`src/rtl/uart_rx_ctrl_if.sv`:
```
// rtl/uart_rx_ctrl_if.sv - receiver handshake and FIFO read stream bundle for uart_rx_ctrl
interface uart_rx_ctrl_if;
  logic [7:0] rx_data_i;
  logic       rx_ready_i;
  logic       rx_ack_o;
  logic [7:0] rd_data_o;
  logic       rd_valid_o;
  logic       rd_ready_i;

  // Controller side: acknowledges the receiver and sources the read stream
  modport master (
    input  rx_data_i, rx_ready_i, rd_ready_i,
    output rx_ack_o, rd_data_o, rd_valid_o
  );

  // Environment side: receiver plus downstream consumer
  modport slave (
    output rx_data_i, rx_ready_i, rd_ready_i,
    input  rx_ack_o, rd_data_o, rd_valid_o
  );
endinterface

```
`src/rtl/uart_rx_ctrl.sv`:
```
// rtl/uart_rx_ctrl.sv - UART receive controller: ack FSM, receive FIFO, idle-gated config apply (optional UART_RX_CTRL_OVERFLOW_COUNT_EN)
module uart_rx_ctrl #(
  parameter int CLOCK_DIVIDER_WIDTH = 16,
  parameter int DEFAULT_DIVIDER     = 87,
  parameter int FIFO_DEPTH          = 4
) (
  input  logic                           clock_i,
  input  logic                           reset_i,
  input  logic                           serial_i,
  input  logic                           cfg_write_i,
  input  logic [CLOCK_DIVIDER_WIDTH-1:0] cfg_divider_i,
  input  logic                           cfg_parity_bit_i,
  input  logic                           cfg_parity_even_i,
  output logic                           cfg_pending_o,
  output logic [CLOCK_DIVIDER_WIDTH-1:0] clock_divider_o,
  output logic                           parity_bit_o,
  output logic                           parity_even_o,
  uart_rx_ctrl_if.master                 bus,
  output logic [$clog2(FIFO_DEPTH):0]    fifo_count_o,
  output logic                           overflow_o,
  input  logic                           overflow_clear_i,
  output logic [7:0]                     overflow_count_o
);

  localparam int PTR_W = $clog2(FIFO_DEPTH);
  localparam int CNT_W = PTR_W + 1;
  localparam logic [CNT_W-1:0] FULL_COUNT = CNT_W'(FIFO_DEPTH);
  localparam logic [3:0] IDLE_BITS_MAX = 4'd11;

  typedef enum logic [1:0] {
    ST_IDLE,
    ST_ACK,
    ST_RELEASE
  } ack_state_t;

  ack_state_t state_q;
  logic       rx_ack_q;

  logic [7:0]       mem_q [FIFO_DEPTH];
  logic [PTR_W-1:0] wr_ptr_q;
  logic [PTR_W-1:0] rd_ptr_q;
  logic [CNT_W-1:0] count_q;
  logic [CNT_W-1:0] count_d;
  logic             overflow_q;

  logic [CLOCK_DIVIDER_WIDTH-1:0] pend_divider_q;
  logic                           pend_parity_bit_q;
  logic                           pend_parity_even_q;
  logic                           pending_q;
  logic [CLOCK_DIVIDER_WIDTH-1:0] divider_q;
  logic                           parity_bit_q;
  logic                           parity_even_q;

  logic [CLOCK_DIVIDER_WIDTH-1:0] bit_timer_q;
  logic [3:0]                     idle_bits_q;

  logic capture;
  logic pop;
  logic full;
  logic push;
  logic drop;
  logic cfg_accept;
  logic cfg_apply;
  logic bit_wrap;

  // A capture happens only from IDLE, so one rx_ready assertion yields one byte
  assign capture = (state_q == ST_IDLE) && bus.rx_ready_i;
  assign pop     = (count_q != '0) && bus.rd_ready_i;
  assign full    = (count_q == FULL_COUNT);
  // A pop on the same edge frees the slot the full FIFO needs
  assign push    = capture && (!full || pop);
  assign drop    = capture && full && !pop;

  assign cfg_accept = cfg_write_i && (cfg_divider_i >= CLOCK_DIVIDER_WIDTH'(2));
  assign cfg_apply  = pending_q && (idle_bits_q == IDLE_BITS_MAX);
  assign bit_wrap   = (bit_timer_q == divider_q - CLOCK_DIVIDER_WIDTH'(1));

  // Next occupancy from the push/pop pair
  always_comb begin
    count_d = count_q;
    case ({push, pop})
      2'b10:   count_d = count_q + CNT_W'(1);
      2'b01:   count_d = count_q - CNT_W'(1);
      default: count_d = count_q;
    endcase
  end

  // Ack FSM: four-phase handshake with a one-cycle low gap between acks
  always_ff @(posedge clock_i or posedge reset_i) begin
    if (reset_i) begin
      state_q  <= ST_IDLE;
      rx_ack_q <= 1'b0;
    end else begin
      case (state_q)
        ST_IDLE: begin
          if (bus.rx_ready_i) begin
            rx_ack_q <= 1'b1;
            state_q  <= ST_ACK;
          end
        end
        ST_ACK: begin
          if (!bus.rx_ready_i) begin
            rx_ack_q <= 1'b0;
            state_q  <= ST_RELEASE;
          end
        end
        ST_RELEASE: begin
          rx_ack_q <= 1'b0;
          state_q  <= ST_IDLE;
        end
        default: begin
          rx_ack_q <= 1'b0;
          state_q  <= ST_IDLE;
        end
      endcase
    end
  end

  // FIFO storage; contents are masked by the count so no reset is needed
  always_ff @(posedge clock_i) begin
    if (push) begin
      mem_q[wr_ptr_q] <= bus.rx_data_i;
    end
  end

  // FIFO pointers, occupancy and the sticky overflow flag
  always_ff @(posedge clock_i or posedge reset_i) begin
    if (reset_i) begin
      wr_ptr_q   <= '0;
      rd_ptr_q   <= '0;
      count_q    <= '0;
      overflow_q <= 1'b0;
    end else begin
      if (push) wr_ptr_q <= wr_ptr_q + PTR_W'(1);
      if (pop)  rd_ptr_q <= rd_ptr_q + PTR_W'(1);
      count_q <= count_d;
      if (drop) begin
        overflow_q <= 1'b1;
      end else if (overflow_clear_i) begin
        overflow_q <= 1'b0;
      end
    end
  end

`ifdef UART_RX_CTRL_OVERFLOW_COUNT_EN
  logic [7:0] ovf_count_q;

  // Saturating dropped-byte counter; a drop in the clearing cycle counts as the first
  always_ff @(posedge clock_i or posedge reset_i) begin
    if (reset_i) begin
      ovf_count_q <= 8'd0;
    end else if (drop) begin
      if (overflow_clear_i) begin
        ovf_count_q <= 8'd1;
      end else if (ovf_count_q != 8'hFF) begin
        ovf_count_q <= ovf_count_q + 8'd1;
      end
    end else if (overflow_clear_i) begin
      ovf_count_q <= 8'd0;
    end
  end

  assign overflow_count_o = ovf_count_q;
`else
  assign overflow_count_o = 8'd0;
`endif

  // Idle detector: counts whole bit times of continuous high line, saturating at 11
  always_ff @(posedge clock_i or posedge reset_i) begin
    if (reset_i) begin
      bit_timer_q <= '0;
      idle_bits_q <= 4'd0;
    end else if (!serial_i) begin
      bit_timer_q <= '0;
      idle_bits_q <= 4'd0;
    end else if (bit_wrap) begin
      bit_timer_q <= '0;
      if (idle_bits_q != IDLE_BITS_MAX) idle_bits_q <= idle_bits_q + 4'd1;
    end else begin
      bit_timer_q <= bit_timer_q + CLOCK_DIVIDER_WIDTH'(1);
    end
  end

  // Pending/applied configuration; a new write coinciding with an apply stays pending
  always_ff @(posedge clock_i or posedge reset_i) begin
    if (reset_i) begin
      pend_divider_q     <= CLOCK_DIVIDER_WIDTH'(DEFAULT_DIVIDER);
      pend_parity_bit_q  <= 1'b0;
      pend_parity_even_q <= 1'b0;
      pending_q          <= 1'b0;
      divider_q          <= CLOCK_DIVIDER_WIDTH'(DEFAULT_DIVIDER);
      parity_bit_q       <= 1'b0;
      parity_even_q      <= 1'b0;
    end else begin
      if (cfg_apply) begin
        divider_q     <= pend_divider_q;
        parity_bit_q  <= pend_parity_bit_q;
        parity_even_q <= pend_parity_even_q;
        pending_q     <= 1'b0;
      end
      if (cfg_accept) begin
        pend_divider_q     <= cfg_divider_i;
        pend_parity_bit_q  <= cfg_parity_bit_i;
        pend_parity_even_q <= cfg_parity_even_i;
        pending_q          <= 1'b1;
      end
    end
  end

  assign bus.rx_ack_o   = rx_ack_q;
  assign bus.rd_valid_o = (count_q != '0);
  assign bus.rd_data_o  = (count_q != '0) ? mem_q[rd_ptr_q] : 8'h00;
  assign fifo_count_o   = count_q;
  assign overflow_o     = overflow_q;
  assign cfg_pending_o  = pending_q;
  assign clock_divider_o = divider_q;
  assign parity_bit_o   = parity_bit_q;
  assign parity_even_o  = parity_even_q;

endmodule

```
`src/flat_wrapper.sv`:
```
// flat-port wrapper written by rule: the top's interface ports become plain ports
module uart_rx_ctrl_flat 
#(
  parameter int CLOCK_DIVIDER_WIDTH = 16,
  parameter int DEFAULT_DIVIDER     = 87,
  parameter int FIFO_DEPTH          = 4
)
  (clock_i, reset_i, serial_i, cfg_write_i, cfg_divider_i, cfg_parity_bit_i, cfg_parity_even_i, cfg_pending_o, clock_divider_o, parity_bit_o, parity_even_o, fifo_count_o, overflow_o, overflow_clear_i, overflow_count_o, bus_rx_data_i, bus_rx_ready_i, bus_rd_ready_i, bus_rx_ack_o, bus_rd_data_o, bus_rd_valid_o);
  uart_rx_ctrl_if bus_i ();
  input  logic clock_i;
  input  logic reset_i;
  input  logic serial_i;
  input  logic cfg_write_i;
  input  logic [CLOCK_DIVIDER_WIDTH-1:0] cfg_divider_i;
  input  logic cfg_parity_bit_i;
  input  logic cfg_parity_even_i;
  output logic cfg_pending_o;
  output logic [CLOCK_DIVIDER_WIDTH-1:0] clock_divider_o;
  output logic parity_bit_o;
  output logic parity_even_o;
  output logic [$clog2(FIFO_DEPTH):0] fifo_count_o;
  output logic overflow_o;
  input  logic overflow_clear_i;
  output logic [7:0] overflow_count_o;
  input wire logic [$bits(bus_i.rx_data_i)-1:0] bus_rx_data_i;
  input wire logic [$bits(bus_i.rx_ready_i)-1:0] bus_rx_ready_i;
  input wire logic [$bits(bus_i.rd_ready_i)-1:0] bus_rd_ready_i;
  output wire logic [$bits(bus_i.rx_ack_o)-1:0] bus_rx_ack_o;
  output wire logic [$bits(bus_i.rd_data_o)-1:0] bus_rd_data_o;
  output wire logic [$bits(bus_i.rd_valid_o)-1:0] bus_rd_valid_o;
  assign bus_i.rx_data_i = bus_rx_data_i;
  assign bus_i.rx_ready_i = bus_rx_ready_i;
  assign bus_i.rd_ready_i = bus_rd_ready_i;
  assign bus_rx_ack_o = bus_i.rx_ack_o;
  assign bus_rd_data_o = bus_i.rd_data_o;
  assign bus_rd_valid_o = bus_i.rd_valid_o;
  uart_rx_ctrl #(.CLOCK_DIVIDER_WIDTH(CLOCK_DIVIDER_WIDTH), .DEFAULT_DIVIDER(DEFAULT_DIVIDER), .FIFO_DEPTH(FIFO_DEPTH)) u_core (.clock_i(clock_i), .reset_i(reset_i), .serial_i(serial_i), .cfg_write_i(cfg_write_i), .cfg_divider_i(cfg_divider_i), .cfg_parity_bit_i(cfg_parity_bit_i), .cfg_parity_even_i(cfg_parity_even_i), .cfg_pending_o(cfg_pending_o), .clock_divider_o(clock_divider_o), .parity_bit_o(parity_bit_o), .parity_even_o(parity_even_o), .bus(bus_i), .fifo_count_o(fifo_count_o), .overflow_o(overflow_o), .overflow_clear_i(overflow_clear_i), .overflow_count_o(overflow_count_o));
endmodule
```
`config.mk`:
```
export PLATFORM = asap7
export DESIGN_NAME = uart_rx_ctrl_flat
export DESIGN_NICKNAME = d
export VERILOG_FILES = /design/src/rtl/uart_rx_ctrl_if.sv /design/src/rtl/uart_rx_ctrl.sv /design/src/flat_wrapper.sv
export SDC_FILE = /design/constraint.sdc
export NUM_CORES = 1
export LEC_CHECK = 0
export BUFFER_PORTS_ARGS = -buffer_cell BUFx2_ASAP7_75t_R
export CAP_MARGIN = 20
export CORE_AREA = 2.5 2.5 15 13.9
export CORNER = BC
export CTS_CLUSTER_SIZE = 14
export DETAILED_ROUTE_END_ITERATION = 8
export DIE_AREA = 0 0 17.5 16.4
export PLACE_DENSITY = 0.76
export SLEW_MARGIN = 0
export SYNTH_ARGS = -nofsm -noshare
export SYNTH_HDL_FRONTEND = slang
export SYNTH_SLANG_ARGS = --single-unit
```
`constraint.sdc`:
```
# times in ps, capacitances in fF
create_clock -name clock_i -period 315 [get_ports clock_i]
set_input_delay 0 -clock clock_i [delete_from_list [all_inputs] [get_ports clock_i]]
set_output_delay 0 -clock clock_i [all_outputs]
set_load 5 [all_outputs]
```
==> results of run 1 <==
==> cell usage after synthesis (all sizes together) <==
| master | n |
|---|---|
| OA21 | 29 |
| OA211 | 17 |
| DFFHQN | 32 |
| INV | 60 |
| NOR3 | 2 |
| OR3 | 10 |
| AO211 | 1 |
| OR2 | 5 |
| AOI21 | 19 |
| AO21 | 42 |
| DFFASRHQN | 67 |
| AO32 | 1 |
| NOR2 | 34 |
| AND2 | 14 |
| AND3 | 51 |
| AND4 | 7 |
| OR5 | 6 |
| XNOR2 | 21 |
| OAI21 | 8 |
| OAI22 | 2 |
| AND5 | 3 |
| NAND3 | 1 |
| OR4 | 8 |
| BUF | 40 |
| XOR2 | 6 |
| AOI211 | 1 |
| NAND2 | 51 |
| TIEHI | 1 |
| TIELO | 1 |
==> worst paths after layout <==
kind                                        endpoint  slack, ps  cells past startpoint
hold / removal                    u_core.mem_q[3][2]          2                      5
max in group asynchronous      u_core.idle_bits_q[0]        224                      5
setup / recovery              u_core.bit_timer_q[15]         23                      8
min in group asynchronous  u_core.pend_divider_q[11]          6                      4
setup reg to reg              u_core.bit_timer_q[15]         23                      8
hold reg to reg                 u_core.cfg_pending_o         39                      1
==> flip-flops by register name, indices dropped and copies added (netlist names) <==
| register | count |
|---|---|
| u_core.mem_q | 32 |
| u_core.bit_timer_q | 16 |
| u_core.clock_divider_o | 16 |
| u_core.pend_divider_q | 16 |
| u_core.idle_bits_q | 4 |
| u_core.fifo_count_o | 3 |
| u_core.rd_ptr_q | 2 |
| u_core.wr_ptr_q | 2 |
| u_core.bus.rx_ack_o | 1 |
| u_core.cfg_pending_o | 1 |
| u_core.overflow_o | 1 |
| u_core.parity_bit_o | 1 |
| u_core.parity_even_o | 1 |
| u_core.pend_parity_bit_q | 1 |
| u_core.pend_parity_even_q | 1 |
| u_core.state_q | 1 |
==> worst register-to-register path, stage by stage, from the launching register on <==
cell	delay [ps]
DFFASRHQNx1	55
AND5x1	36
BUFx3	22
AOI21x1	11
OR4x1	27
AO21x1	18
OR5x1	59
AND2x2	39
AND2x4	21
==> placed cells by master (no fill, tap or decap), types with 8 or more instances in the layout <==
cell type / netlist / routed
AO21x1: 42 / 42
OR3x1: 10 / 10
NOR2x1: 34 / 34
BUFx2: 35 / 196
TIEHIx1: 1 / 67
DFFHQNx1: 32 / 32
AND2x2: 13 / 13
BUFx4: 0 / 9
OR4x1: 8 / 8
BUFx3: 1 / 12
INVx1: 60 / 59
AND3x1: 51 / 51
NAND2x1: 51 / 51
OA211x2: 17 / 17
AOI21x1: 19 / 19
XNOR2x2: 21 / 21
TIELOx1: 1 / 8
OA21x2: 29 / 29
DFFASRHQNx1: 67 / 67
OAI21x1: 8 / 8
==> metal layers <==
layer | GRT usage (%) | routed length, um | share of wire, %
M5 | 1.64 | 47 | 2.9
M4 | 3.79 | 195 | 12
M7 | 0 | 0 | 0
M6 | 0 | 0 | 0
M3 | 14.5 | 822 | 50
M2 | 13.9 | 563 | 35
==> stage by stage <==
stage | cells | hold slack, ps | util, % | worst slack (ps) | total power, W
finish | 876 | 2.41 | 68.7 | 23.5 | 0.00165
global placement | 732 | 6.40 | 60.6 | 32.3 | 0.00130
floorplan | 613 | -5.89 | - | 33.7 | 0.00121
global route | 876 | 0.163 | 68.7 | 18.6 | 0.00171
CTS | 876 | 0.0138 | 68.7 | 24.3 | 0.00165
detailed placement | 732 | 6.53 | 60.6 | 28.5 | 0.00131
==> kinds of logic after synthesis <==
logic type	share of synthesized area (%)
and+or+nand+nor	23.4
buffers and inverters	7.78
xor gates and xnor gates	5.76
other	0.116
DFF	46.2
AOI/OAI and AO/OA	16.7
==> layout make-up <==
type                    count  area (um^2)
well taps                  82         2.39
flip-flops and latches     99         34.7
tie cells                  75         3.28
fillers                   657         43.0
clock inverters             1       0.0729
clock buffers              15         1.78
repair buffers            205         15.1
multi-input cells         339         34.5
inverters                  60         2.64
==> power groups by stage <==
stage | sequential [W] | clock [W] | combinational [W]
6_report | 0.000656 | 0.000292 | 0.000702
5_1_grt | 0.000663 | 0.000306 | 0.000738
4_1_cts | 0.000656 | 0.000294 | 0.000701
3_5_place_dp | 0.000669 | 0 | 0.000641
3_3_place_gp | 0.000667 | 0 | 0.000634
2_1_floorplan | 0.000655 | 0 | 0.000553
==> flow_summary.toml, run 1 <==
[grt]
grt_pass1_vias = 5474
grt_use_total_pct = 6.94
grt_max_degree = 45
gr-total-overflow = 0
grt_pass1_wl_um = 2600

[timing]
period_share_pct = 92.5
slew_viol_final = 0
finalSetupViolations = 0
rsz0062_at_grt = "no"
finClkSkew_ps = 4.67
hold_viol = 0
min_period_ps = 292
worst-slew-pin-transition_ps = 161
fmax_ghz = 3.43
relSlewSlack_pct = 49.7
setup_tns_ps = 0

[floorplan]
initial_core_util_pct = 54.6
die_w_um = 17.5
num_rows = 41
die-height_um = 16.4
ios = 74
die_area_um2 = 287
fp.coreArea_um2 = 137

[clock_tree]
clk-insertion-delay-late_ps = 51
clkSinkCount = 99
cts_tree = "built"
path_clk_slew_ps = 20
post_cts_resized = 0
clk_path_buf_depth = 2
cts_root_buf = "BUFx4"
hold_buffers = 128
postCtsSetupBuffers = 0
cts_max_level = 3
numCtsBuffers = 9

[yosys]
postSynthCellCount = 540
ys_types = 32
ys_seq_area_share_pct = 46.2
ys_top_cells_by_area = "DFFASRHQNx1, DFFHQNx1, AND3x1"
yosysWarnings = 1
synth_top_area_share_pct = 33.8
ys_ff_latch = 99
synth_area_um2 = 75.1
syn_area_per_cell_um2 = 0.139
synth_top_cell_by_area = "DFFASRHQNx1"

[power_and_ir_drop]
pwr-share-comb_pct = 42.6
power.internal_w = 0.00107
p_leak_nw = 50.4
sw_frac_of_total_pct = 35.2
p_seq_share_pct = 39.8
clkPwrFrac_pct = 17.7
switchingPower_w = 0.000581
ir_worst_vdd_v = 0.00990
cellPowerDensity_mw_per_mm2 = 17500

[place]
gp_congestion = 0.538
dpl-instance-area_um2 = 83.3
dpl.hpwl_um = 1090
port_buffers = 65

[routing]
vias_per_cell = 6.46
wl_per_cell_um = 1.86
drt_iter0_drc = 150
drtPass1Iterations = 4
drc = 0
routed_wl_um = 1630
vias = 5661
ant_nets = 0

[worst_hold_path]
hp-class = "input pin to flip-flop"
worstHoldStart = "bus_rx_data_i[2]"

[layout]
syn_to_final_growth_pct = 25.8
drive_gt1_share_pct = 39.7
diodes = 0
fin_area_um2 = 94.5
final_nets = 822

[flow_run]
maxCapViolCount = 0

[worst_setup_path]
crit_fanout = 12
path_cells = "AND5x1, BUFx3, AOI21x1, OR4x1, AO21x1, OR5x1, AND2x2, AND2x4"
cp.arrival_ps = 337
crit_family = "simple AND/OR/NAND/NOR gates"
crit_start = "u_core.clock_divider_o[0]"
slowest_stage = "OR5x1"
critical_path_required_ps = 361
start_kind = "flip-flop"
reg2reg_from = "u_core.clock_divider_o[0]"
critPathBufInv = 1
cpPeakStageDelay_ps = 59
endpoint_kind = "flip-flop"
worstSetupPathType = "flip-flop to flip-flop"

[status]
outcome = "complete, no violations"
No activity file was read; power rests on OpenSTA's default activity.
==> run 2: changes to the inputs <==
Settings changed: RECOVER_POWER set to 100.
==> flow_summary.toml, run 2 (same netlist as run 1, synthesis figures left out) <==
[floorplan]
initial_core_util_pct = 54.6
die_area_um2 = 287
ios = 74
fp.coreArea_um2 = 137
die_w_um = 17.5
die-height_um = 16.4
num_rows = 41

[timing]
min_period_ps = 296
setup_tns_ps = 0
finClkSkew_ps = 4.71
rsz0062_at_grt = "no"
hold_viol = 0
finalSetupViolations = 0
slew_viol_final = 0
whs_ps = 1.55
period_share_pct = 93.9
relSlewSlack_pct = 5.88
worst-slew-pin-transition_ps = 301
fmax_ghz = 3.38

[status]
outcome = "finished with violations"
violations = "capacitance limit"

[layout]
layout_commonest_cell = "BUFx2"
drive_gt1_share_pct = 39.5
diodes = 0
nFillCells = 657
largest_reg_flops = 32
final_nets = 822
syn_to_final_growth_pct = 25.6
layout_common_cells = "BUFx2, DFFASRHQNx1, TIEHIx1"
largest_register = "u_core.mem_q"
utilization_pct = 68.6

[clock_tree]
cts_max_level = 3
path_clk_slew_ps = 21
postCtsSetupBuffers = 0
post_cts_resized = 0
cts_root_buf = "BUFx4"
clkSinkCount = 99
clk_path_buf_depth = 2
clk-insertion-delay-late_ps = 51
cts_tree = "built"
numCtsBuffers = 9

[worst_setup_path]
endpoint_kind = "flip-flop"
crit_end = "u_core.bit_timer_q[15]"
rrSetupSlack_ps = 19
start_kind = "flip-flop"
r2r_end = "u_core.bit_timer_q[15]"
crit_fanout = 12
critical_path_required_ps = 361
reg2reg_depth = 8
cp.arrival_ps = 341
crit_start = "u_core.clock_divider_o[0]"
reg2reg_from = "u_core.clock_divider_o[0]"
worstSetupPathType = "flip-flop to flip-flop"

[routing]
wl_per_cell_um = 1.86
m3_length_um = 825
routed_wl_um = 1630
drtPass1Iterations = 4
wl_m4_um = 198
ant_nets = 0
wl_m2_um = 557
vias_per_cell = 6.46
drt_iter0_drc = 142
drc = 0
vias = 5663

[power_and_ir_drop]
clkPwrFrac_pct = 17.7
p_seq_share_pct = 39.8
cellPowerDensity_mw_per_mm2 = 17500
power.total_w = 0.00165
ir_worst_vdd_v = 0.00990
pwr-share-comb_pct = 42.5
p_leak_nw = 50.0
switchingPower_w = 0.000582
sw_frac_of_total_pct = 35.2
power.internal_w = 0.00107

[grt]
grt_use_total_pct = 6.94
grt_max_degree = 45
gr-total-overflow = 0
grt_pass1_wl_um = 2600
grt_pass1_vias = 5474

[place]
dpl.hpwl_um = 1090
port_buffers = 65
gp_congestion = 0.538

[flow_run]
maxCapViolCount = 1

[worst_hold_path]
hp-class = "input pin to flip-flop"
run 2: metrics by stage:
stage               cells  setup WS, ps  area, um^2
global placement      732          32.3        83.3
global route          876          14.6        94.3
CTS                   876          24.3        94.5
detailed placement    732          28.5        83.3
finish                876          19.2        94.3
floorplan             613          33.7        78.3
run 2: layout make-up:
| class | instances | area (um^2) | area share [%] |
|---|---|---|---|
| timing repair buffer | 205 | 15.0 | 15.9 |
| tap | 82 | 2.39 | 2.53 |
| multi-input combinational | 339 | 34.5 | 36.5 |
| inverter | 60 | 2.62 | 2.78 |
| clock inverter | 1 | 0.0729 | 0.0773 |
| tie | 75 | 3.28 | 3.48 |
| sequential | 99 | 34.7 | 36.8 |
| clock buffer | 15 | 1.78 | 1.89 |
run 2: worst min-delay path by stage:
stage	startpoint	to	slack, ps	cells past startpoint
finish	bus_rx_data_i[2]	u_core.mem_q[3][2]	2	5
global route	bus_rx_data_i[2]	u_core.mem_q[3][2]	0.2	5
floorplan	overflow_clear_i	u_core.overflow_o	-6	1
detailed placement	overflow_clear_i	u_core.overflow_o	7	2
global placement	overflow_clear_i	u_core.overflow_o	6	2
CTS	bus_rx_data_i[1]	u_core.mem_q[0][1]	0.01	5
run 2: what timing repair did:
action,CTS,global route
hold buffers,128,0
hold endpoints to repair,110,0
endpoints found under the setup margin,0,0
run 2: metal layers:
layer / up-vias / global-route usage (%) / part of all wire (%)
M1: 2208 / - / -
M2: 3055 / 13.9 / 34
M3: 346 / 14.5 / 51
M4: 54 / 3.79 / 12
M5: 0 / 1.64 / 2.8
M6: 0 / 0 / 0
M7: - / 0 / 0
run 2: power by group through the flow:
| stage | Combinational [W] | Clock (W) | Sequential (W) |
|---|---|---|---|
| finish | 0.000702 | 0.000292 | 0.000657 |
| global route | 0.000737 | 0.000306 | 0.000663 |
| CTS | 0.000701 | 0.000294 | 0.000656 |
| detailed placement | 0.000641 | 0 | 0.000669 |
| global placement | 0.000634 | 0 | 0.000667 |
| floorplan | 0.000553 | 0 | 0.000655 |
run 2: worst max-delay path: stages, from the launching register on:
cell and delay [ps]:
DFFASRHQNx1 55, AND5x1 35, BUFx2 26, AOI21x1 11
OR4x1 27, AO21x1 18, OR5x1 59, AND2x2 39
AND2x4 20
==> run 3: changes to the inputs <==
Settings changed: CORE_AREA 2.5 2.5 15 13.9 to 2.5 2.5 16.3 15.1, CTS_CLUSTER_SIZE 14 to not set, DIE_AREA 0 0 17.5 16.4 to 0 0 18.8 17.6, PLACE_DENSITY 0.76 to not set, PLACE_DENSITY_LB_ADDON set to 0.2.
==> flow_summary.toml, run 3 (same netlist as run 1, synthesis figures left out) <==
[power_and_ir_drop]
power.total_w = 0.00164
power.internal_w = 0.00106
p_seq_share_pct = 40.2
p_leak_nw = 50.1
sw_frac_of_total_pct = 35.5
ir_worst_vdd_v = 0.00584
pwr-share-comb_pct = 42.7
switchingPower_w = 0.000582
clkPwrFrac_pct = 17.2
cellPowerDensity_mw_per_mm2 = 17300

[timing]
worst-slew-pin-transition_ps = 318
setup_tns_ps = 0
rsz0062_at_grt = "no"
finClkSkew_ps = 4.11
fin_ws_ps = 17.8
slew_viol_final = 0
min_period_ps = 297
relSlewSlack_pct = 0.524
fmax_ghz = 3.36
period_share_pct = 94.4
finalSetupViolations = 0
hold_viol = 0

[worst_setup_path]
cp.arrival_ps = 332
critPathBufInv = 1
path_depth = 8
crit_fanout = 12
worstSetupPathType = "flip-flop to flip-flop"
crit_end = "u_core.bit_timer_q[13]"
critical_path_required_ps = 350
reg2reg_from = "u_core.clock_divider_o[0]"
endpoint_kind = "flip-flop"
reg2reg_depth = 8
slowest_stage = "DFFASRHQNx1"
rrSetupSlack_ps = 18
r2r_end = "u_core.bit_timer_q[13]"
path_common_cell = "AND2x2"
cpPeakStageDelay_ps = 55
start_kind = "flip-flop"
path_cells = "AND5x1, BUFx2, AND4x1, AO211x2, AND2x2, OR5x1, AND2x2, AND3x1"
crit_family = "simple AND/OR/NAND/NOR gates"
crit_start = "u_core.clock_divider_o[0]"

[layout]
syn_to_final_growth_pct = 25.8
final_nets = 822
diodes = 0
nFillCells = 875
largest_register = "u_core.mem_q"
layout_common_cells = "BUFx2, DFFASRHQNx1, TIEHIx1"
largest_reg_flops = 32
layout_commonest_cell = "BUFx2"
drive_gt1_share_pct = 39.5

[place]
place_ws_ps = 27.0
port_buffers = 65
gp_congestion = 0.532
dpl.hpwl_um = 1110

[clock_tree]
clkSinkCount = 99
numCtsBuffers = 9
clk_path_buf_depth = 2
cts_root_buf = "BUFx4"
clk-insertion-delay-late_ps = 50
path_clk_slew_ps = 21
cts_tree = "built"
cts_max_level = 3

[routing]
wl_m4_um = 157
m3_length_um = 789
vias_per_cell = 6.29
routed.top_layer = "M5"
wl_m2_um = 622
vias = 5561
routed_wl_um = 1610
drtPass1Iterations = 4
ant_nets = 0
drc = 0
drt_iter0_drc = 164
wl_per_cell_um = 1.82

[grt]
grt_use_total_pct = 6.02
grt_pass1_wl_um = 2590
grt_max_degree = 48
grt_pass1_vias = 5254
gr-total-overflow = 0

[worst_hold_path]
hp-class = "input pin to flip-flop"

[status]
outcome = "finished with violations"
violations = "capacitance limit"

[floorplan]
ios = 74
die-height_um = 17.6
initial_core_util_pct = 45.1
fp.coreArea_um2 = 167
num_rows = 45
die_area_um2 = 331
die_w_um = 18.8

[flow_run]
maxCapViolCount = 1
-- run 3: changes by cell type in the layout (fill, tap and decap cells not counted), sizes merged --
cell / previous run / this run
BUF: 220 / 218
INV: 61 / 63
-- run 3: cell type report --
type	instances	area [um^2]	share of cell area (%)
inverters	60	2.62	2.78
clock buffers	13	1.57	1.67
well taps	90	2.62	2.78
clock inverters	3	0.190	0.201
repair buffers	205	15.0	15.9
flip-flops and latches	99	34.7	36.8
multi-input cells	339	34.5	36.5
tie cells	75	3.28	3.47
-- run 3: worst min-delay path by stage --
stage                                start                  to  cells after the start
final                     bus_rx_data_i[5]  u_core.mem_q[3][5]                      5
after global routing      bus_rx_data_i[2]  u_core.mem_q[2][2]                      5
after CTS                 bus_rx_data_i[7]  u_core.mem_q[2][7]                      5
after detailed placement  overflow_clear_i   u_core.overflow_o                      2
after global placement    overflow_clear_i   u_core.overflow_o                      2
after floorplan           overflow_clear_i   u_core.overflow_o                      1
-- run 3: layer usage --
| layer | up-vias | track usage (%) |
|---|---|---|
| M1 | 2208 | - |
| M2 | 3047 | 13.2 |
| M3 | 258 | 11.8 |
| M4 | 48 | 2.80 |
| M5 | 0 | 1.48 |
| M6 | 0 | 0 |
| M7 | - | 0 |
-- run 3: timing repair --
item                                   CTS  global route
resized for setup                        0             0
hold buffers                           126             1
setup buffers                            0             0
endpoints found under the hold margin  115             1
-- run 3: worst register-to-register path, stage by stage (launching register included) --
cell and delay (ps):
DFFASRHQNx1 55, AND5x1 36, BUFx2 26, AND4x1 32, AO211x2 21, AND2x2 14
OR5x1 37, AND2x2 39, AND3x1 24
-- run 3: power by group through the flow --
stage	clock network [W]	registers, W	logic (W)
after floorplan	0	0.000655	0.000553
after global placement	0	0.000668	0.000637
after detailed placement	0	0.000670	0.000642
after CTS	0.000285	0.000657	0.000702
after global routing	0.000300	0.000665	0.000734
final	0.000281	0.000658	0.000699
-- run 3: through the flow --
stage	hold WS [ps]	instances	utilization, %	cell area [um^2]
2_1_floorplan	-5.89	613	-	78.3
3_5_place_dp	6.53	741	50.2	83.7
3_3_place_gp	6.46	741	50.2	83.7
5_1_grt	0.0605	884	56.7	94.5
6_report	2.50	884	56.7	94.5
4_1_cts	0.158	883	56.8	94.6
